`config.mk`:
```
export PLATFORM = ihp-sg13g2
export DESIGN_NAME = useq_prog_loader
export DESIGN_NICKNAME = d
export VERILOG_FILES = /design/src/rtl/useq_prog_loader.sv
export SDC_FILE = /design/constraint.sdc
export NUM_CORES = 2
export LEC_CHECK = 0
export BUFFER_PORTS_ARGS = -buffer_cell sg13g2_buf_4
export CORE_MARGIN = 20
export CORE_UTILIZATION = 45
export CTS_CLUSTER_SIZE = 4
export DETAILED_ROUTE_END_ITERATION = 12
export SLEW_MARGIN = 10
export SYNTH_ARGS = -nofsm -noshare
export SYNTH_HDL_FRONTEND = slang
export SYNTH_SLANG_ARGS = --single-unit
```
`constraint.sdc`:
```
create_clock -name clk -period 2.1 [get_ports clk]
set_input_delay 0.105 -clock clk [delete_from_list [all_inputs] [get_ports clk]]
set_output_delay 0.105 -clock clk [all_outputs]
set_load 0.1 [all_outputs]
```
`src/rtl/useq_prog_loader.sv`:
```
// Program loader for useq: receives a framed byte stream (SYNC, LEN, data, CSUM) into a
// 256x8 program memory and holds the core in reset until a checksum-verified image is in place.
module useq_prog_loader #(
    parameter logic [7:0] SYNC_BYTE      = 8'hA5,
    parameter logic [7:0] LOAD_BASE      = 8'h00,
    parameter int         TIMEOUT_CYCLES = 100000,
    parameter int         TO_W           = 17
) (
    input  logic       clk,
    input  logic       rst_n,
    input  logic [7:0] rx_data,
    input  logic       rx_valid,
    output logic       rx_ready,
    input  logic [7:0] mem_addr,
    output logic [7:0] mem_data,
    output logic       cpu_rst_n,
    output logic       busy,
    output logic       load_ok,
    output logic       load_err
);

    typedef enum logic [1:0] {
        S_IDLE,
        S_LEN,
        S_DATA,
        S_CSUM
    } state_t;

    state_t      state_q;
    logic        rx_ready_q;
    logic        cpu_rst_n_q;
    logic        load_ok_q;
    logic        load_err_q;
    logic [7:0]  wr_addr_q;
    logic [7:0]  sum_q;
    logic [8:0]  rem_q;
    logic [TO_W-1:0] to_q;

    logic [7:0]  mem [256];

    logic        accept;
    logic        mem_we;
    logic        to_expired;
    logic [7:0]  wr_addr_d;
    logic [7:0]  sum_d;
    logic [8:0]  rem_d;

    always_comb begin
        accept     = rx_valid & rx_ready_q;
        mem_we     = accept && (state_q == S_DATA);
        to_expired = (to_q == TO_W'(TIMEOUT_CYCLES - 1));
        wr_addr_d  = wr_addr_q + 8'd1;
        sum_d      = sum_q + rx_data;
        rem_d      = rem_q - 9'd1;
    end

    // Program memory is deliberately not reset; contents survive rst_n.
    always_ff @(posedge clk) begin
        if (mem_we) begin
            mem[wr_addr_q] <= rx_data;
        end
    end

    assign mem_data = mem[mem_addr];

    always_ff @(posedge clk or negedge rst_n) begin
        if (!rst_n) begin
            state_q     <= S_IDLE;
            rx_ready_q  <= 1'b0;
            cpu_rst_n_q <= 1'b0;
            load_ok_q   <= 1'b0;
            load_err_q  <= 1'b0;
            wr_addr_q   <= 8'h00;
            sum_q       <= 8'h00;
            rem_q       <= 9'd0;
            to_q        <= '0;
        end else begin
            rx_ready_q <= 1'b1;
            if (state_q == S_IDLE) begin
                to_q <= '0;
                if (accept && (rx_data == SYNC_BYTE)) begin
                    state_q     <= S_LEN;
                    cpu_rst_n_q <= 1'b0;
                    load_ok_q   <= 1'b0;
                    load_err_q  <= 1'b0;
                    sum_q       <= 8'h00;
                    wr_addr_q   <= LOAD_BASE;
                end
            end else if (accept) begin
                to_q <= '0;
                case (state_q)
                    S_LEN: begin
                        // A zero length field encodes a full 256-byte image.
                        rem_q   <= (rx_data == 8'h00) ? 9'd256 : {1'b0, rx_data};
                        state_q <= S_DATA;
                    end
                    S_DATA: begin
                        wr_addr_q <= wr_addr_d;
                        sum_q     <= sum_d;
                        rem_q     <= rem_d;
                        if (rem_q == 9'd1) begin
                            state_q <= S_CSUM;
                        end
                    end
                    S_CSUM: begin
                        state_q <= S_IDLE;
                        if (rx_data == sum_q) begin
                            load_ok_q   <= 1'b1;
                            cpu_rst_n_q <= 1'b1;
                        end else begin
                            load_err_q  <= 1'b1;
                        end
                    end
                    default: state_q <= S_IDLE;
                endcase
            end else if (to_expired) begin
                state_q    <= S_IDLE;
                load_err_q <= 1'b1;
                to_q       <= '0;
            end else begin
                to_q <= to_q + 1'b1;
            end
        end
    end

    assign rx_ready  = rx_ready_q;
    assign cpu_rst_n = cpu_rst_n_q;
    assign load_ok   = load_ok_q;
    assign load_err  = load_err_q;
    assign busy      = (state_q != S_IDLE);

endmodule

```
==> metrics.cfg <==
[drt]
wl_per_cell_um = 39.7
ant_nets = 0
firstDrtPassIters = 5
viasPerCell = 6.13
routed_wl_um = 387000
dr_total_vias = 59649
drt_iter0_drc = 2776
drc = 0

[floorplan]
die_h_um = 673
coreArea_um2 = 397000
ios = 32
rows = 166
start_util_pct = 45.4
dieArea_um2 = 453000
die_x_um = 673
well_tap_count = 0

[status]
status = finished, violations left
violations = max-fanout violations, negative setup slack

[min_path]
min_from = rx_data[4]
hp-class = input port to flop

[setup_path]
crit_fanout = 8
end_kind = primary output
startpoint = mem_addr[0]
crit_required_ns = 2.00
cp-start-kind = input port
arrival_ns = 2.42
r2r_start = state_q[1]
path_class = input port to primary output

[cts]
clockBufferDepth = 4
clkSlewWorstSetupHoldPaths_ns = 0.02
clock_latency_ns = 0.49
htree_levels = 7
root_buffer = buf_16
cts_tree = built
cts_buffers = 669
cts_sinks = 2095

[place]
dp.final_hpwl_um = 282000
place_congestion = 0.474
post-place-ws_ns = -0.911
portBuffers = 31

[global_routing]
grt_overflow = 0
grt_util_all_layers_pct = 10.7
grt_first_pass_wirelength_um = 557000
grt_start_max_net_pins = 17
antenna_found_initial = 2
grt_pass1_vias = 65663

[pwr]
power_density_nw_per_um2 = 546
leakage_nw = 12300
ir_worst_vdd_v = 0.00844
power.total_w = 0.128

[final_layout]
area_delta_synth_final_pct = 29.9
nets = 9666
final_cell_mix = 2095 x mux2_1, 2072 x dfrbpq_1, 2049 x tiehi
filler_cell_count = 18178
layout-drive-gt1-share_pct = 13.8
final_common_cell = mux2_1

[synth]
yosys_register_bits = 2095
syn_inst = 6483
yosysWarningCount = 1
synth-seq-area-share_pct = 56.9
syn_area_um2 = 180000
synthFlopType = dfrbpq_1
yosysUniqueCellTypes = 39
avgSynthCellArea_um2 = 27.8

[timing]
finalSetupViolations = 8
rsz0062_at_grt = true
hold_violations = 0
timing.final.ws_setup_ns = -0.427
timing.fmax_mhz = 396
drv_slew = 0
maxSlewHeadroom_pct = 78.8
period_needed_ns = 2.53
drv_fanout = 2
skew_ns = 0.0258
worst_pin_slew_ns = 0.532
period_share_pct = 120

[flow_run]
maxCapViolCount = 0

==> path summary, 6_finish.rpt <==
path                       cells after the start  slack [ns]     endpoint
max                                           14       -0.43  mem_data[7]
min                                            3        0.27  mem[214][4]
max reg2reg                                   10        0.13  mem[199][2]
min reg2reg                                    2        0.30     load_err
max in group asynchronous                      6        0.90     to_q[10]
min in group asynchronous                      3        0.54     rem_q[2]
==> routing by layer <==
| metal | vias to the layer above | wire, µm | track usage [%] |
|---|---|---|---|
| Metal1 | 30511 | - | - |
| Metal4 | 10 | 9310 | 0.429 |
| Metal2 | 28319 | 197000 | 24.7 |
| Metal5 | - | 66 | 0.00517 |
| Metal3 | 809 | 181000 | 18.4 |
==> synthesized netlist by cell type, types with 2 or more instances <==
| cell | instances | share of area (%) |
|---|---|---|
| and2_1 | 30 | 0.15 |
| nand4_1 | 6 | 0.036 |
| buf_1 | 290 | 1.2 |
| nor3_2 | 2 | 0.018 |
| inv_4 | 2 | 0.012 |
| a21oi_1 | 55 | 0.28 |
| nor4_1 | 11 | 0.066 |
| nand2b_1 | 35 | 0.18 |
| nand3b_1 | 4 | 0.028 |
| xnor2_1 | 13 | 0.10 |
| dfrbpq_1 | 2095 | 57 |
| nor2b_1 | 11 | 0.055 |
| nand3_1 | 63 | 0.32 |
| a221oi_1 | 17 | 0.14 |
| mux2_1 | 2098 | 21 |
| buf_4 | 246 | 2.0 |
| buf_8 | 52 | 0.68 |
| xor2_1 | 17 | 0.14 |
| nand2_1 | 286 | 1.2 |
| nor2_1 | 104 | 0.42 |
| nor3_1 | 29 | 0.15 |
| nor2_2 | 3 | 0.018 |
| or4_1 | 3 | 0.024 |
| buf_2 | 228 | 1.1 |
| or2_1 | 11 | 0.055 |
| inv_1 | 15 | 0.045 |
| and4_1 | 2 | 0.016 |
| a22oi_1 | 45 | 0.27 |
| o21ai_1 | 84 | 0.42 |
| mux4_1 | 606 | 13 |
| a21o_1 | 12 | 0.084 |
==> logic make-up after synthesis <==
kind of cell	synth area share [%]
multiplexers	33.9
flip-flops	56.9
buffers and inverters	5.05
AND/OR/NAND/NOR	2.72
AO/OA/AOI/OAI	1.19
XOR/XNOR	0.241
other	0.00402
==> flip-flops by register name, summed over array words and instances, names as in the netlist <==
register,cells
state_q,2
to_q,17
load_ok,1
rx_ready,1
rem_q,9
wr_addr_q,8
sum_q,8
mem,2048
load_err,1
==> critical path, cell delays in order <==
cell      delay [ns]
buf_4           0.15
buf_16          0.11
buf_4           0.16
buf_4           0.17
buf_8           0.11
mux4_1          0.23
mux4_1          0.22
a221oi_1        0.28
buf_2           0.16
o21ai_1         0.07
nand2_1         0.06
nand4_1         0.31
buf_4           0.17
buf_16          0.09
==> through the flow <==
stage / cells / instance area [µm²] / utilization (%) / TNS (ns) / hold WS [ns]
4_1_cts: 9727 / 234000 / 59.0 / -3.43 / 0.0148
2_1_floorplan: 8531 / 195000 / - / -0.00173 / 0.202
5_1_grt: 9730 / 234000 / 59.0 / -3.69 / 0.0804
6_report: 9735 / 234000 / 59.0 / -1.89 / 0.272
3_3_place_gp: 8951 / 200000 / 50.3 / -3.70 / 0.294
3_5_place_dp: 8956 / 200000 / 50.3 / -5.99 / 0.286
==> report_power, final <==
part | internal, W | total (W) | switching [W]
combinational | 0.00182 | 0.00383 | 0.00200
clock | 0.0519 | 0.0698 | 0.0179
sequential | 0.0542 | 0.0542 | 0.0000246
==> final cells by class <==
type	instances	area, µm²	area share [%]
clock inverters	1	5.44	0.00232
flip-flops and latches	2095	103000	43.8
multi-input cells	3553	68800	29.3
repair buffers	1262	13800	5.88
clock buffers	753	34200	14.6
inverters	17	103	0.0441
tie cells	2049	14900	6.35
diodes	5	27.2	0.0116
==> repair_timing <==
action,CTS,global route
resized for setup,41,34
pin swaps,23,17
endpoints found under the setup margin,29,136
hold buffers,12,1
setup buffers,12,4
hold endpoints to repair,139,4
Note: power is estimated with default switching activity, not from simulation.
